Note: the PDK is modified. The flow below ran on ASAP7 with modified .lib files, in which the cells' delays, pin capacitances and power were randomly rescaled. The results are therefore not those of the original ASAP7. The other PDK files (.lef, .gds, wire RC) are unchanged.

==> src/rtl/wdt_rstreq.sv <==
// Watchdog / reset-request source: a fixed PULSE_LEN reset request on timeout or software request.
// Latency: request rises one edge after the trigger; every output is registered; no backpressure.
module wdt_rstreq #(
    parameter int CNT_W       = 24,
    parameter int TIMEOUT     = 1000000,
    parameter int WARN_CYCLES = 1000,
    parameter int PULSE_LEN   = 16
) (
    input  logic       CLK_I,
    input  logic       RESET_N_I,
    input  logic       EN_I,
    input  logic       KICK_I,
    input  logic       SWRST_I,
    input  logic       CLR_CAUSE_I,
    output logic       RSTREQ_O,
    output logic       WARN_O,
    output logic       ARMED_O,
    output logic [1:0] CAUSE_O
);

    localparam logic [CNT_W-1:0] RELOAD     = CNT_W'(TIMEOUT - 1);
    localparam logic [CNT_W-1:0] WARN_TH    = CNT_W'(WARN_CYCLES);
    localparam logic [7:0]       PULSE_LAST = 8'(PULSE_LEN - 1);
    localparam logic [1:0]       CAUSE_NONE = 2'b00;
    localparam logic [1:0]       CAUSE_WDT  = 2'b01;
    localparam logic [1:0]       CAUSE_SW   = 2'b10;

    typedef enum logic [1:0] {S_IDLE, S_COUNT, S_FIRE} state_t;

    state_t           state;
    logic [CNT_W-1:0] cnt;
    logic [7:0]       pulse_cnt;
    logic [CNT_W-1:0] cnt_dec;

    assign cnt_dec = cnt - CNT_W'(1);

    always_ff @(posedge CLK_I or negedge RESET_N_I) begin
        if (!RESET_N_I) begin
            state     <= S_IDLE;
            cnt       <= RELOAD;
            pulse_cnt <= '0;
            RSTREQ_O  <= 1'b0;
            WARN_O    <= 1'b0;
            ARMED_O   <= 1'b0;
            CAUSE_O   <= CAUSE_NONE;
        end else begin
            case (state)
                S_IDLE: begin
                    if (SWRST_I) begin
                        state     <= S_FIRE;
                        pulse_cnt <= PULSE_LAST;
                        RSTREQ_O  <= 1'b1;
                        CAUSE_O   <= CAUSE_SW;
                    end else begin
                        if (CLR_CAUSE_I)
                            CAUSE_O <= CAUSE_NONE;
                        if (EN_I) begin
                            state   <= S_COUNT;
                            cnt     <= RELOAD;
                            ARMED_O <= 1'b1;
                        end
                    end
                end
                S_COUNT: begin
                    // Software request outranks a kick, and a kick outranks expiry.
                    if (SWRST_I) begin
                        state     <= S_FIRE;
                        pulse_cnt <= PULSE_LAST;
                        RSTREQ_O  <= 1'b1;
                        WARN_O    <= 1'b0;
                        CAUSE_O   <= CAUSE_SW;
                    end else if (KICK_I) begin
                        cnt    <= RELOAD;
                        WARN_O <= 1'b0;
                        if (CLR_CAUSE_I)
                            CAUSE_O <= CAUSE_NONE;
                    end else if (cnt == '0) begin
                        state     <= S_FIRE;
                        pulse_cnt <= PULSE_LAST;
                        RSTREQ_O  <= 1'b1;
                        WARN_O    <= 1'b0;
                        CAUSE_O   <= CAUSE_WDT;
                    end else begin
                        cnt    <= cnt_dec;
                        WARN_O <= (cnt_dec < WARN_TH);
                        if (CLR_CAUSE_I)
                            CAUSE_O <= CAUSE_NONE;
                    end
                end
                S_FIRE: begin
                    if (pulse_cnt == 8'd0) begin
                        state    <= S_IDLE;
                        RSTREQ_O <= 1'b0;
                        ARMED_O  <= 1'b0;
                        cnt      <= RELOAD;
                    end else begin
                        pulse_cnt <= pulse_cnt - 8'd1;
                    end
                end
                default: state <= S_IDLE;
            endcase
        end
    end

endmodule
==> config.mk <==
export PLATFORM = asap7
export DESIGN_NAME = wdt_rstreq
export DESIGN_NICKNAME = d
export VERILOG_FILES = /design/src/rtl/wdt_rstreq.sv
export SDC_FILE = /design/constraint.sdc
export NUM_CORES = 1
export LEC_CHECK = 0
export ABC_AREA = 1
export BUFFER_PORTS_ARGS = -buffer_cell BUFx2_ASAP7_75t_R
export CAP_MARGIN = 20
export CORE_MARGIN = 1
export CORE_UTILIZATION = 35
export CORNER = WC
export CTS_BUF_LIST = BUFx8_ASAP7_75t_R
export DETAILED_ROUTE_END_ITERATION = 8
export GPL_TIMING_DRIVEN = 0
export SLEW_MARGIN = 20
export SYNTH_ARGS = -nofsm -noshare
export SYNTH_HDL_FRONTEND = slang
export SYNTH_SLANG_ARGS = --single-unit
export WC_NLDM_LIB_FILES = /design/modified/asap7sc7p5t_AO_RVT_SS_nldm_211120.lib /design/modified/asap7sc7p5t_INVBUF_RVT_SS_nldm_220122.lib /design/modified/asap7sc7p5t_OA_RVT_SS_nldm_211120.lib /design/modified/asap7sc7p5t_SIMPLE_RVT_SS_nldm_211120.lib /design/modified/asap7sc7p5t_SEQ_RVT_SS_nldm_220123.lib
==> constraint.sdc <==
# times in ps, capacitances in fF
create_clock -name CLK_I -period 495 [get_ports CLK_I]
set_input_delay 49.5 -clock CLK_I [delete_from_list [all_inputs] [get_ports CLK_I]]
set_output_delay 49.5 -clock CLK_I [all_outputs]
set_load 2 [all_outputs]
==> asap7_excerpts/config.mk <==
# Some lines of asap7/config.mk
# The design's config.mk overrides what is set with ?=.
export DONT_USE_CELLS          = *x1p*_ASAP7* *xp*_ASAP7*
export DONT_USE_CELLS          += SDF* ICG*
export IO_PLACER_H             ?= M4
export IO_PLACER_V             ?= M5
export PLACE_DENSITY ?= 0.60
export MIN_ROUTING_LAYER       ?= M2
export MIN_CLK_ROUTING_LAYER   ?= M4
export MAX_ROUTING_LAYER       ?= M7
==> asap7_excerpts/tech.lef <==
# Some lines of asap7/lef/asap7_tech_1x_201209.lef
LAYER M1
  TYPE ROUTING ;
  DIRECTION VERTICAL ;
  PITCH 0.036 ;
  WIDTH 0.018 ;
END M1
LAYER M2
  TYPE ROUTING ;
  DIRECTION HORIZONTAL ;
  WIDTH 0.018 ;
  PITCH 0.045 0.036 ;
END M2
LAYER M3
  TYPE ROUTING ;
  DIRECTION VERTICAL ;
  PITCH 0.036 ;
  WIDTH 0.018 ;
END M3
LAYER M4
  TYPE ROUTING ;
  DIRECTION HORIZONTAL ;
  PITCH 0.048 ;
  WIDTH 0.024 ;
END M4
LAYER M5
  TYPE ROUTING ;
  DIRECTION VERTICAL ;
  PITCH 0.048 ;
  WIDTH 0.024 ;
END M5
LAYER M6
  TYPE ROUTING ;
  DIRECTION HORIZONTAL ;
  PITCH 0.064 ;
  WIDTH 0.032 ;
END M6
LAYER M7
  TYPE ROUTING ;
  DIRECTION VERTICAL ;
  PITCH 0.064 ;
  WIDTH 0.032 ;
  TYPE ROUTING ;
  DIRECTION VERTICAL ;
END M7
# Some lines of asap7/lef/asap7sc7p5t_28_R_1x_220121a.lef
SITE asap7sc7p5t
  CLASS CORE ;
  SIZE 0.054 BY 0.270 ;
END asap7sc7p5t
==> asap7_excerpts/setRC.tcl <==
# Some lines of asap7/setRC.tcl
# kohm/um and fF/um, for estimates until the routed wires are extracted.
set_layer_rc -layer M2 -resistance 4.62311E-02 -capacitance 1.84542E-01
set_layer_rc -layer M3 -resistance 3.63251E-02 -capacitance 1.53955E-01
set_layer_rc -layer M4 -resistance 2.03083E-02 -capacitance 1.89434E-01
set_layer_rc -layer M5 -resistance 1.93005E-02 -capacitance 1.71593E-01
set_layer_rc -layer M6 -resistance 1.18619E-02 -capacitance 1.76146E-01
set_layer_rc -layer M7 -resistance 1.25311E-02 -capacitance 1.47030E-01
set_wire_rc -signal -resistance 3.23151E-02 -capacitance 1.73323E-01
set_wire_rc -clock -resistance 5.13971E-02 -capacitance 1.44549E-01
==> asap7_excerpts/modified/cells.lib <==
/* Modified .lib (not the original ASAP7 values) */
/* Excerpt of the modified library that the flow read. Cells: for some kinds of gate, the type with
   the most total area after synthesis. It also covers part of the worst setup path after layout.
   Some of that path's arcs have their delay table, with only the index points near the path's slews
   and loads. Of an arc's conditions, only those that set its delay on the path are kept. Further
   tables are examples, with their first few index points only. All files have the units and
   conditions of the first. Other cells, attributes and tables are omitted. */
/* /design/modified/asap7sc7p5t_AO_RVT_SS_nldm_211120.lib (modified) */
library (asap7sc7p5t_AO_RVT_SS_nldm_211120) {
  delay_model : table_lookup;
  capacitive_load_unit (1,ff);
  leakage_power_unit : "1pW";
  time_unit : "1ps";
  voltage_unit : "1V";
  nom_voltage : 0.63;
  lu_table_template (delay_template_7x7_x1) {
    variable_1 : input_net_transition;
    variable_2 : total_output_net_capacitance;
  }
  cell (AOI21x1_ASAP7_75t_R) {
    area : 0.11664;
    leakage_power () {
      value : 3129.17;
    }
    pin (Y) {
      direction : output;
      function : "(!A1 * !B) + (!A2 * !B)";
      max_capacitance : 23.04;
      timing () {
        related_pin : "A1";
        timing_sense : negative_unate;
        timing_type : combinational;
        cell_rise (delay_template_7x7_x1) {
          index_1 ("5, 10, 20");
          index_2 ("0.36, 0.72");
          values ( \
            "15.1761, 18.2734", \
            "16.6741, 19.794", \
            "19.5091, 22.7813" \
          );
        }
      }
    }
    pin (A1) {
      direction : input;
      capacitance : 1.09122;
      rise_capacitance : 1.08206;
      fall_capacitance : 1.09122;
    }
    pin (A2) {
      direction : input;
      capacitance : 0.938473;
      rise_capacitance : 0.938473;
      fall_capacitance : 0.936089;
    }
    pin (B) {
      direction : input;
      capacitance : 1.13033;
      rise_capacitance : 1.13033;
      fall_capacitance : 1.12809;
    }
  }
}
/* /design/modified/asap7sc7p5t_INVBUF_RVT_SS_nldm_220122.lib (modified) */
library (asap7sc7p5t_INVBUF_RVT_SS_nldm_211120) {
  lu_table_template (delay_template_7x7_x1) {
    variable_1 : input_net_transition;
    variable_2 : total_output_net_capacitance;
  }
  cell (BUFx12f_ASAP7_75t_R) {
    area : 0.26244;
    leakage_power () {
      value : 18783.6;
    }
    pin (Y) {
      direction : output;
      function : "A";
      max_capacitance : 368.64;
      timing () {
        related_pin : "A";
        timing_sense : positive_unate;
        timing_type : combinational;
        cell_fall (delay_template_7x7_x1) {
          index_1 ("10, 20, 40");
          index_2 ("5.76, 11.52, 23.04");
          values ( \
            "24.2237, 27.5206, 33.0945", \
            "27.6063, 30.9131, 36.4265", \
            "34.1099, 37.4926, 43.0411" \
          );
        }
      }
    }
    pin (A) {
      direction : input;
      capacitance : 2.28458;
      rise_capacitance : 2.28458;
      fall_capacitance : 2.28356;
    }
  }
  cell (INVx1_ASAP7_75t_R) {
    area : 0.04374;
    leakage_power () {
      value : 671.8;
    }
    pin (Y) {
      direction : output;
      function : "!A";
      max_capacitance : 46.08;
    }
    pin (A) {
      direction : input;
      capacitance : 0.601917;
      rise_capacitance : 0.601917;
      fall_capacitance : 0.601236;
    }
  }
  cell (INVx4_ASAP7_75t_R) {
    area : 0.08748;
    pin (Y) {
      direction : output;
      function : "!A";
      max_capacitance : 184.32;
      timing () {
        related_pin : "A";
        timing_sense : negative_unate;
        timing_type : combinational;
        cell_rise (delay_template_7x7_x1) {
          index_1 ("20, 40, 80");
          index_2 ("2.88, 5.76, 11.52");
          values ( \
            "11.6108, 15.5862, 23.0318", \
            "15.3715, 20.8468, 29.0553", \
            "20.2802, 27.9644, 39.3854" \
          );
        }
      }
    }
    pin (A) {
      direction : input;
      capacitance : 2.25778;
      rise_capacitance : 2.25778;
      fall_capacitance : 2.25579;
    }
  }
}
/* /design/modified/asap7sc7p5t_OA_RVT_SS_nldm_211120.lib (modified) */
library (asap7sc7p5t_OA_RVT_SS_nldm_211120) {
  lu_table_template (delay_template_7x7_x1) {
    variable_1 : input_net_transition;
    variable_2 : total_output_net_capacitance;
  }
  power_lut_template (power_template_7x7_x1) {
    variable_1 : input_transition_time;
    variable_2 : total_output_net_capacitance;
  }
  cell (OAI21x1_ASAP7_75t_R) {
    area : 0.11664;
    leakage_power () {
      value : 3646.59;
    }
    pin (Y) {
      direction : output;
      function : "(!A1 * !A2) + (!B)";
      max_capacitance : 46.08;
      timing () {
        related_pin : "B";
        timing_sense : negative_unate;
        timing_type : combinational;
        when : "(!A1 * A2)";
        cell_rise (delay_template_7x7_x1) {
          index_1 ("5, 10, 20, 40");
          index_2 ("0.72, 1.44");
          values ( \
            "8.27502, 10.7536", \
            "10.1021, 12.5687", \
            "13.2583, 16.2595", \
            "17.5014, 21.693" \
          );
        }
      }
      internal_power () {
        related_pin : "B";
        when : "(!A1 * A2)";
        rise_power (power_template_7x7_x1) {
          index_1 ("5, 10, 20");
          index_2 ("0.72, 1.44");
          values ( \
            "0.242091, 0.24512", \
            "0.237788, 0.24081", \
            "0.231985, 0.236056" \
          );
        }
      }
    }
    pin (A1) {
      direction : input;
      capacitance : 1.19276;
      rise_capacitance : 1.19276;
      fall_capacitance : 1.18144;
    }
    pin (A2) {
      direction : input;
      capacitance : 1.01427;
      rise_capacitance : 1.01427;
      fall_capacitance : 1.0121;
    }
    pin (B) {
      direction : input;
      capacitance : 1.35437;
      rise_capacitance : 1.3533;
      fall_capacitance : 1.35437;
    }
  }
}
/* /design/modified/asap7sc7p5t_SIMPLE_RVT_SS_nldm_211120.lib (modified) */
library (asap7sc7p5t_SIMPLE_RVT_SS_nldm_211120) {
  lu_table_template (delay_template_7x7_x1) {
    variable_1 : input_net_transition;
    variable_2 : total_output_net_capacitance;
  }
  power_lut_template (power_template_7x7_x1) {
    variable_1 : input_transition_time;
    variable_2 : total_output_net_capacitance;
  }
  cell (AND3x1_ASAP7_75t_R) {
    area : 0.08748;
    leakage_power () {
      value : 2186.31;
    }
    pin (Y) {
      direction : output;
      function : "(A * B * C)";
      max_capacitance : 46.08;
      timing () {
        related_pin : "A";
        timing_sense : positive_unate;
        timing_type : combinational;
        cell_rise (delay_template_7x7_x1) {
          index_1 ("5, 10, 20");
          index_2 ("0.72, 1.44, 2.88");
          values ( \
            "31.3921, 37.1028, 47.01", \
            "32.5771, 38.2541, 48.1896", \
            "35.2933, 40.987, 50.9155" \
          );
        }
      }
    }
    pin (A) {
      direction : input;
      capacitance : 0.784595;
      rise_capacitance : 0.782276;
      fall_capacitance : 0.784595;
    }
    pin (B) {
      direction : input;
      capacitance : 0.73092;
      rise_capacitance : 0.73092;
      fall_capacitance : 0.717837;
    }
    pin (C) {
      direction : input;
      capacitance : 0.72979;
      rise_capacitance : 0.72979;
      fall_capacitance : 0.714179;
    }
  }
  cell (NAND2x2_ASAP7_75t_R) {
    area : 0.1458;
    leakage_power () {
      value : 1917.4;
    }
    pin (Y) {
      direction : output;
      function : "(!A) + (!B)";
      max_capacitance : 92.16;
      timing () {
        related_pin : "B";
        timing_sense : negative_unate;
        timing_type : combinational;
        cell_rise (delay_template_7x7_x1) {
          index_1 ("20, 40");
          index_2 ("1.44, 2.88, 5.76, 11.52");
          values ( \
            "24.966, 31.7194, 45.2549, 71.6088", \
            "32.809, 41.7043, 55.6736, 81.8786" \
          );
        }
      }
    }
    pin (A) {
      direction : input;
      capacitance : 1.70166;
      rise_capacitance : 1.70166;
      fall_capacitance : 1.64381;
    }
    pin (B) {
      direction : input;
      capacitance : 1.8154;
      rise_capacitance : 1.8154;
      fall_capacitance : 1.81321;
    }
  }
  cell (NOR2x1_ASAP7_75t_R) {
    area : 0.08748;
    leakage_power () {
      value : 2164.05;
    }
    pin (Y) {
      direction : output;
      function : "(!A * !B)";
      max_capacitance : 46.08;
      internal_power () {
        related_pin : "B";
        rise_power (power_template_7x7_x1) {
          index_1 ("5, 10, 20");
          index_2 ("0.72, 1.44");
          values ( \
            "0.222038, 0.22527", \
            "0.216085, 0.219961", \
            "0.211282, 0.214436" \
          );
        }
      }
    }
    pin (A) {
      direction : input;
      capacitance : 1.19406;
      rise_capacitance : 1.15963;
      fall_capacitance : 1.19406;
    }
    pin (B) {
      direction : input;
      capacitance : 1.21368;
      rise_capacitance : 1.21368;
      fall_capacitance : 1.21149;
    }
  }
  cell (NOR2x2_ASAP7_75t_R) {
    area : 0.1458;
    pin (Y) {
      direction : output;
      function : "(!A * !B)";
      max_capacitance : 92.16;
      timing () {
        related_pin : "B";
        timing_sense : negative_unate;
        timing_type : combinational;
        cell_fall (delay_template_7x7_x1) {
          index_1 ("10, 20, 40, 80, 160");
          index_2 ("2.88, 5.76");
          values ( \
            "12.5925, 18.3534", \
            "15.5394, 21.2449", \
            "20.7924, 27.2794", \
            "28.2902, 37.2505", \
            "38.9626, 51.4893" \
          );
        }
      }
    }
    pin (A) {
      direction : input;
      capacitance : 2.29887;
      rise_capacitance : 2.23335;
      fall_capacitance : 2.29887;
    }
    pin (B) {
      direction : input;
      capacitance : 2.44757;
      rise_capacitance : 2.44757;
      fall_capacitance : 2.44437;
    }
  }
  cell (OR3x1_ASAP7_75t_R) {
    area : 0.08748;
    leakage_power () {
      value : 1213.76;
    }
    pin (Y) {
      direction : output;
      function : "(A) + (B) + (C)";
      max_capacitance : 46.08;
      timing () {
        related_pin : "A";
        timing_sense : positive_unate;
        timing_type : combinational;
        cell_rise (delay_template_7x7_x1) {
          index_1 ("5, 10");
          index_2 ("0.72, 1.44, 2.88");
          values ( \
            "21.7534, 27.2643, 37.8244", \
            "23.7255, 29.2635, 39.8733" \
          );
        }
      }
    }
    pin (A) {
      direction : input;
      capacitance : 0.565654;
      rise_capacitance : 0.565654;
      fall_capacitance : 0.564892;
    }
    pin (B) {
      direction : input;
      capacitance : 0.52623;
      rise_capacitance : 0.519438;
      fall_capacitance : 0.52623;
    }
    pin (C) {
      direction : input;
      capacitance : 0.526767;
      rise_capacitance : 0.517565;
      fall_capacitance : 0.526767;
    }
  }
  cell (TIEHIx1_ASAP7_75t_R) {
    area : 0.04374;
    leakage_power () {
      value : 1.91848;
    }
    pin (H) {
      direction : output;
      function : "1";
    }
  }
  cell (XOR2x2_ASAP7_75t_R) {
    area : 0.16038;
    leakage_power () {
      value : 5068.96;
    }
    pin (Y) {
      direction : output;
      function : "(A * !B) + (!A * B)";
      max_capacitance : 92.16;
      timing () {
        related_pin : "A";
        timing_sense : positive_unate;
        timing_type : combinational;
        when : "!B";
        cell_rise (delay_template_7x7_x1) {
          index_1 ("5, 10, 20");
          index_2 ("1.44, 2.88, 5.76");
          values ( \
            "36.6082, 43.3746, 55.0331", \
            "38.2224, 44.9743, 56.6246", \
            "41.0031, 47.7548, 59.3864" \
          );
        }
      }
    }
    pin (A) {
      direction : input;
      capacitance : 0.948926;
      rise_capacitance : 0.877528;
      fall_capacitance : 0.948926;
    }
    pin (B) {
      direction : input;
      capacitance : 1.00929;
      rise_capacitance : 1.00929;
      fall_capacitance : 1.00033;
    }
  }
}
/* /design/modified/asap7sc7p5t_SEQ_RVT_SS_nldm_220123.lib (modified) */
library (asap7sc7p5t_SEQ_RVT_SS_nldm_220123) {
  lu_table_template (delay_template_7x7) {
    variable_1 : input_net_transition;
    variable_2 : total_output_net_capacitance;
  }
  power_lut_template (passive_power_template_7x1) {
    variable_1 : input_transition_time;
  }
  cell (DFFASRHQNx1_ASAP7_75t_R) {
    area : 0.37908;
    leakage_power () {
      value : 4725.18;
    }
    pin (QN) {
      direction : output;
      function : "IQN";
      max_capacitance : 46.08;
      timing () {
        related_pin : "CLK";
        timing_sense : non_unate;
        timing_type : rising_edge;
        cell_fall (delay_template_7x7) {
          index_1 ("20, 40, 80");
          index_2 ("0.72, 1.44, 2.88");
          values ( \
            "83.3026, 92.3728, 106.15", \
            "90.0008, 99.07, 112.857", \
            "100.686, 109.79, 123.578" \
          );
        }
      }
    }
    pin (CLK) {
      direction : input;
      capacitance : 0.551157;
      rise_capacitance : 0.551157;
      fall_capacitance : 0.550413;
      internal_power () {
        when : "(!D * !RESETN * !SETN * !QN)";
        rise_power (passive_power_template_7x1) {
          index_1 ("5, 10, 20");
          values ( \
            "0.231372, 0.229659, 0.226945" \
          );
        }
      }
    }
    pin (D) {
      direction : input;
      capacitance : 0.67032;
      rise_capacitance : 0.67032;
      fall_capacitance : 0.66255;
    }
    pin (RESETN) {
      direction : input;
      capacitance : 0.894112;
      rise_capacitance : 0.894112;
      fall_capacitance : 0.890354;
    }
    pin (SETN) {
      direction : input;
      capacitance : 1.30354;
      rise_capacitance : 1.30354;
      fall_capacitance : 1.30289;
    }
    ff (IQN,IQNN) {
      clear : "!SETN";
      clocked_on : "CLK";
      next_state : "!D";
      preset : "!RESETN";
    }
  }
}
(results with the modified .lib)
# == The excerpt's cells in the synthesized netlist ==
# synth_cell_usage
lib_cell,count,total_area_um2
DFFASRHQNx1,39,14.784
NOR2x1,96,8.398
OAI21x1,30,3.499
NAND2x2,23,3.353
INVx1,71,3.106
AND3x1,29,2.537
AOI21x1,9,1.050
XOR2x2,6,0.962
NOR2x2,5,0.729
BUFx12f,2,0.525
OR3x1,6,0.525
INVx4,2,0.175
TIEHIx1,1,0.044
types not in the excerpt (14),84,8.544
total,403,48.231

# == Cell delays on the worst setup path of the routed design ==
# With extracted wires. A load is pins plus wire; the timer also models wire resistance, so a delay can differ from the table's value at that load.
# layout_path_start
path_kind,reg2reg
launch_clock_arrival_ps,68.5
# layout_arcs
lib_cell,arc,edge_in_out,wire_delay_in_ps,input_slew_ps,fanout,load_fF,arc_delay_ps,t_out_ps
DFFASRHQNx1,CLK -> QN,rise -> fall,0.0,28.2,2,2.67,106.7,175.2
NAND2x2,A -> Y,fall -> rise,0.4,56.8,2,2.55,50.3,225.9
NOR2x1,B -> Y,rise -> fall,0.2,54.1,1,1.88,25.5,251.6
NAND2x2,B -> Y,fall -> rise,0.1,26.2,1,3.08,35.6,287.3
NOR2x2,B -> Y,rise -> fall,0.6,47.4,2,3.55,23.5,311.4
INVx4,A -> Y,fall -> rise,0.8,25.9,3,3.73,13.9,326.1
NOR2x2,B -> Y,rise -> fall,0.2,16.6,3,3.44,15.5,341.9
NAND2x2,B -> Y,fall -> rise,0.2,25.9,2,2.38,32.0,374.1
NAND2x2,A -> Y,rise -> fall,0.2,54.5,1,2.48,32.7,407.0
NOR2x2,B -> Y,fall -> rise,0.2,31.6,4,5.27,26.0,433.2
INVx4,A -> Y,rise -> fall,0.6,38.6,7,10.28,22.6,456.4
BUFx12f,A -> Y,fall -> fall,1.1,29.6,5,10.49,32.9,490.5
NOR2x1,B -> Y,fall -> rise,0.7,17.7,1,0.67,12.4,503.6
INVx1,A -> Y,rise -> fall,0.0,15.0,1,1.49,12.5,516.1
OAI21x1,B -> Y,fall -> rise,0.1,15.2,1,1.01,12.9,529.1
# layout_capture
arrival_ps,529.2
required_time_ps,533.2
path_slack_ps,4.0

(results with the modified .lib)
==> reports/qor.yml <==
grt_use_m3_pct: 14.7
nFillCells: 728
slew_headroom_pct: 63.8
synth-main-ff-cell: "DFFASRHQNx1"
grt_pass1_wl_um: 1600
tightest_slew_ps: 116
m2_length_um: 382
avgViaCountPerCell: 5.81
fin_crit_sh_pct: 99.2
hold_viol: 0
cp_top_family: "simple AND/OR/NAND/NOR gates"
p_per_area_nw_per_um2: 10100
initial_core_util_pct: 35.6
crit_chain: "NAND2x2 -> NOR2x1 -> NAND2x2 -> NOR2x2 -> INVx4 -> NOR2x2 -> NAND2x2 -> NAND2x2 -> NOR2x2 -> INVx4 -> BUFx12f -> NOR2x1 -> INVx1 -> OAI21x1"
rows: 43
port_buffers: 10
drt_iter0_markers: 48
vias: 3506
wl_m3_um: 542
dieArea_um2: 189
first_pass_iters: 3
cts_buffer_depth: 2
rr_startpoint: "cnt[12]"
slew_violations: 0
finalSetupViolations: 0
crit_arrival_ps: 529
hpwl_um: 718
slowest_stage: "DFFASRHQNx1"
avgSynthCellArea_um2: 0.120
hold_start: "EN_I"
async_reset_ff_share_pct: 100
cp-end-kind: "register"
required_ps: 533
cts_max_level: 2
tritoncts: "built"
fin_nets: 522
path_buf_inv: 4
synthCells: 403
setup_tns_ps: 0
cts_made_buffers: 5
drive_above_1_share_pct: 35.0
wl_per_cell_um: 1.64
place_area_um2: 53.9
fin_area_um2: 60.9
r2r_slack_ps: 4
hold_class: "in -> reg"
r2r_cells: 14
drcViolationCount: 0
skew_ps: 4.03
cap_violations: 0
grt_pass1_vias: 3422
peakVddDrop_mv: 3.41
seq_area_frac_synth_pct: 30.7
ys_seq_elements: 39
cts_root_buffer: "BUFx8"
pin_count: 11
use_m4_pct: 1.54
clk_latency_ps: 69
core_um2: 135
grt.busiest_layer: "M3"
reg2reg_to: "cnt[8]"
p_total_uw: 617
power_leakage_nw: 1070
critPathMaxFanout: 7
critPathLaunch: "cnt[12]"
cpMostUsedCell: "NAND2x2"
rsz0062_at_grt: "yes"
path_depth: 14
synth_warnings: 1
gr-usage-all-layers_pct: 6.60
cts.sinks: 39
start_kind: "register"
place.gp.congestion: 0.536
antennaDiodeCount: 0
area_growth_pct: 26.2
status: "completed"
fmax_ghz: 2.04
die_w_um: 13.7
cts.clk_slew.worst_paths_ps: 28
cp-endpoint: "cnt[8]"
ant_nets: 0
drt_wl_total_um: 989
critical_path.max_stage_delay_ps: 107
grt-ovfl-total: 0
netlist_area_um2: 48.2
post-route-min-period_ps: 491
die_h_um: 13.7
grt_max_degree: 18
wl_m4_um: 48
grtUsagem2_pct: 14.2
critical_path_class: "reg -> reg"
synth_cell_types: 27
## placed cells by master, fill, tap and decap left out, types with 2 or more instances in the layout
master,synthesis,final
BUFx2,3,55
INVx1,71,59
OAI21x1,30,30
AND4x1,2,2
NOR3x1,7,6
OAI22x1,3,3
BUFx12f,2,4
BUFx8,0,5
NOR2x1,96,92
NAND2x2,23,36
DFFASRHQNx1,39,39
AND3x2,0,2
OR3x1,6,6
AOI21x1,9,9
NOR2x2,5,9
AND3x1,29,27
NAND2x1,34,21
BUFx3,2,10
OA21x2,10,10
AND2x2,13,12
INVx4,2,2
AO21x1,3,3
TIEHIx1,1,39
INVx2,0,12
XNOR2x2,2,2
BUFx4f,1,2
INVx6,0,2
BUFx6f,2,7
XOR2x2,6,6
## state kept, by name (all words and copies together) (netlist names)
name,cells
state,2
WARN_O,1
pulse_cnt,8
cnt,24
RSTREQ_O,1
ARMED_O,1
CAUSE_O,2
## synth_stat cells (5+ instances only)
master	number	area (um^2)
OA21x2	10	1.02
XOR2x2	6	0.962
AOI21x1	9	1.05
NAND2x2	23	3.35
AND3x1	29	2.54
INVx1	71	3.11
DFFASRHQNx1	39	14.8
NOR2x1	96	8.40
NOR3x1	7	1.12
AND2x2	13	1.14
OR3x1	6	0.525
NAND2x1	34	2.97
OAI21x1	30	3.50
NOR2x2	5	0.729
## layout make-up
type / instances / area [um^2] / area share, %
repair buffers: 68 / 5.72 / 9.39
flip-flops and latches: 39 / 14.8 / 24.3
clock inverters: 3 / 0.335 / 0.551
well taps: 86 / 2.51 / 4.12
clock buffers: 5 / 0.875 / 1.44
plain buffers: 10 / 1.47 / 2.42
inverters: 73 / 3.46 / 5.68
multi-input cells: 280 / 30.0 / 49.3
tie cells: 39 / 1.71 / 2.80
## repair_timing
| action | 4_1_cts | 5_1_grt |
|---|---|---|
| hold endpoints to repair | 5 | 0 |
| pin swaps | 19 | 21 |
| endpoints found under the setup margin | 35 | 28 |
| gates cloned | 0 | 2 |
| setup buffers | 43 | 9 |
| hold buffers | 2 | 0 |
| gates resized for setup | 17 | 24 |
## per-layer routing
| layer | vias to the layer above | share of wire (%) |
|---|---|---|
| M7 | - | 0 |
| M6 | 0 | 0 |
| M5 | 0 | 1.5 |
| M4 | 16 | 4.9 |
| M3 | 86 | 55 |
| M2 | 1986 | 39 |
| M1 | 1418 | - |
## worst min-delay path by stage
stage / to / slack [ps] / cells after the start
3_5_place_dp: cnt[11] / 51 / 1
5_1_grt: state[0] / 17 / 3
3_3_place_gp: ARMED_O / 85 / 1
2_1_floorplan: cnt[0] / 8 / 0
6_report: state[0] / 17 / 3
4_1_cts: state[0] / 16 / 3
## worst reg2reg max path: stages (launching register included)
cell	delay [ps]
DFFASRHQNx1	107
NAND2x2	51
NOR2x1	26
NAND2x2	36
NOR2x2	24
INVx4	15
NOR2x2	16
NAND2x2	32
NAND2x2	33
NOR2x2	26
INVx4	23
BUFx12f	34
NOR2x1	13
INVx1	13
OAI21x1	13
## through the flow
stage	cells	setup WS [ps]	hold slack (ps)	util (%)
global route	603	-13.4	16.7	44.9
detailed placement	539	-104	50.9	39.8
finish	603	3.99	16.5	44.9
floorplan	441	-50.3	7.94	-
CTS	592	-2.02	15.7	43.7
global placement	537	-103	84.6	39.4
## power breakdown
| part | internal, mW | leakage [nW] | switching [mW] | total, mW |
|---|---|---|---|---|
| Sequential | 0.109 | 105 | 0.0230 | 0.132 |
| Clock | 0.0453 | 33.1 | 0.0356 | 0.0809 |
| Combinational | 0.188 | 929 | 0.215 | 0.404 |
| Total | 0.342 | 1070 | 0.274 | 0.617 |
## cell families (layout without fill, tap and decap cells)
group,Yosys count,after routing,share of synthesized area (%)
and+or+nand+nor,215,215,43.5
buffers and inverters,83,159,9.55
AOI/OAI and AO/OA,57,57,13.5
DFF,39,39,30.7
xor gates and xnor gates,8,8,2.66
other,1,39,0.0907
(Power assumes the default switching activity.)
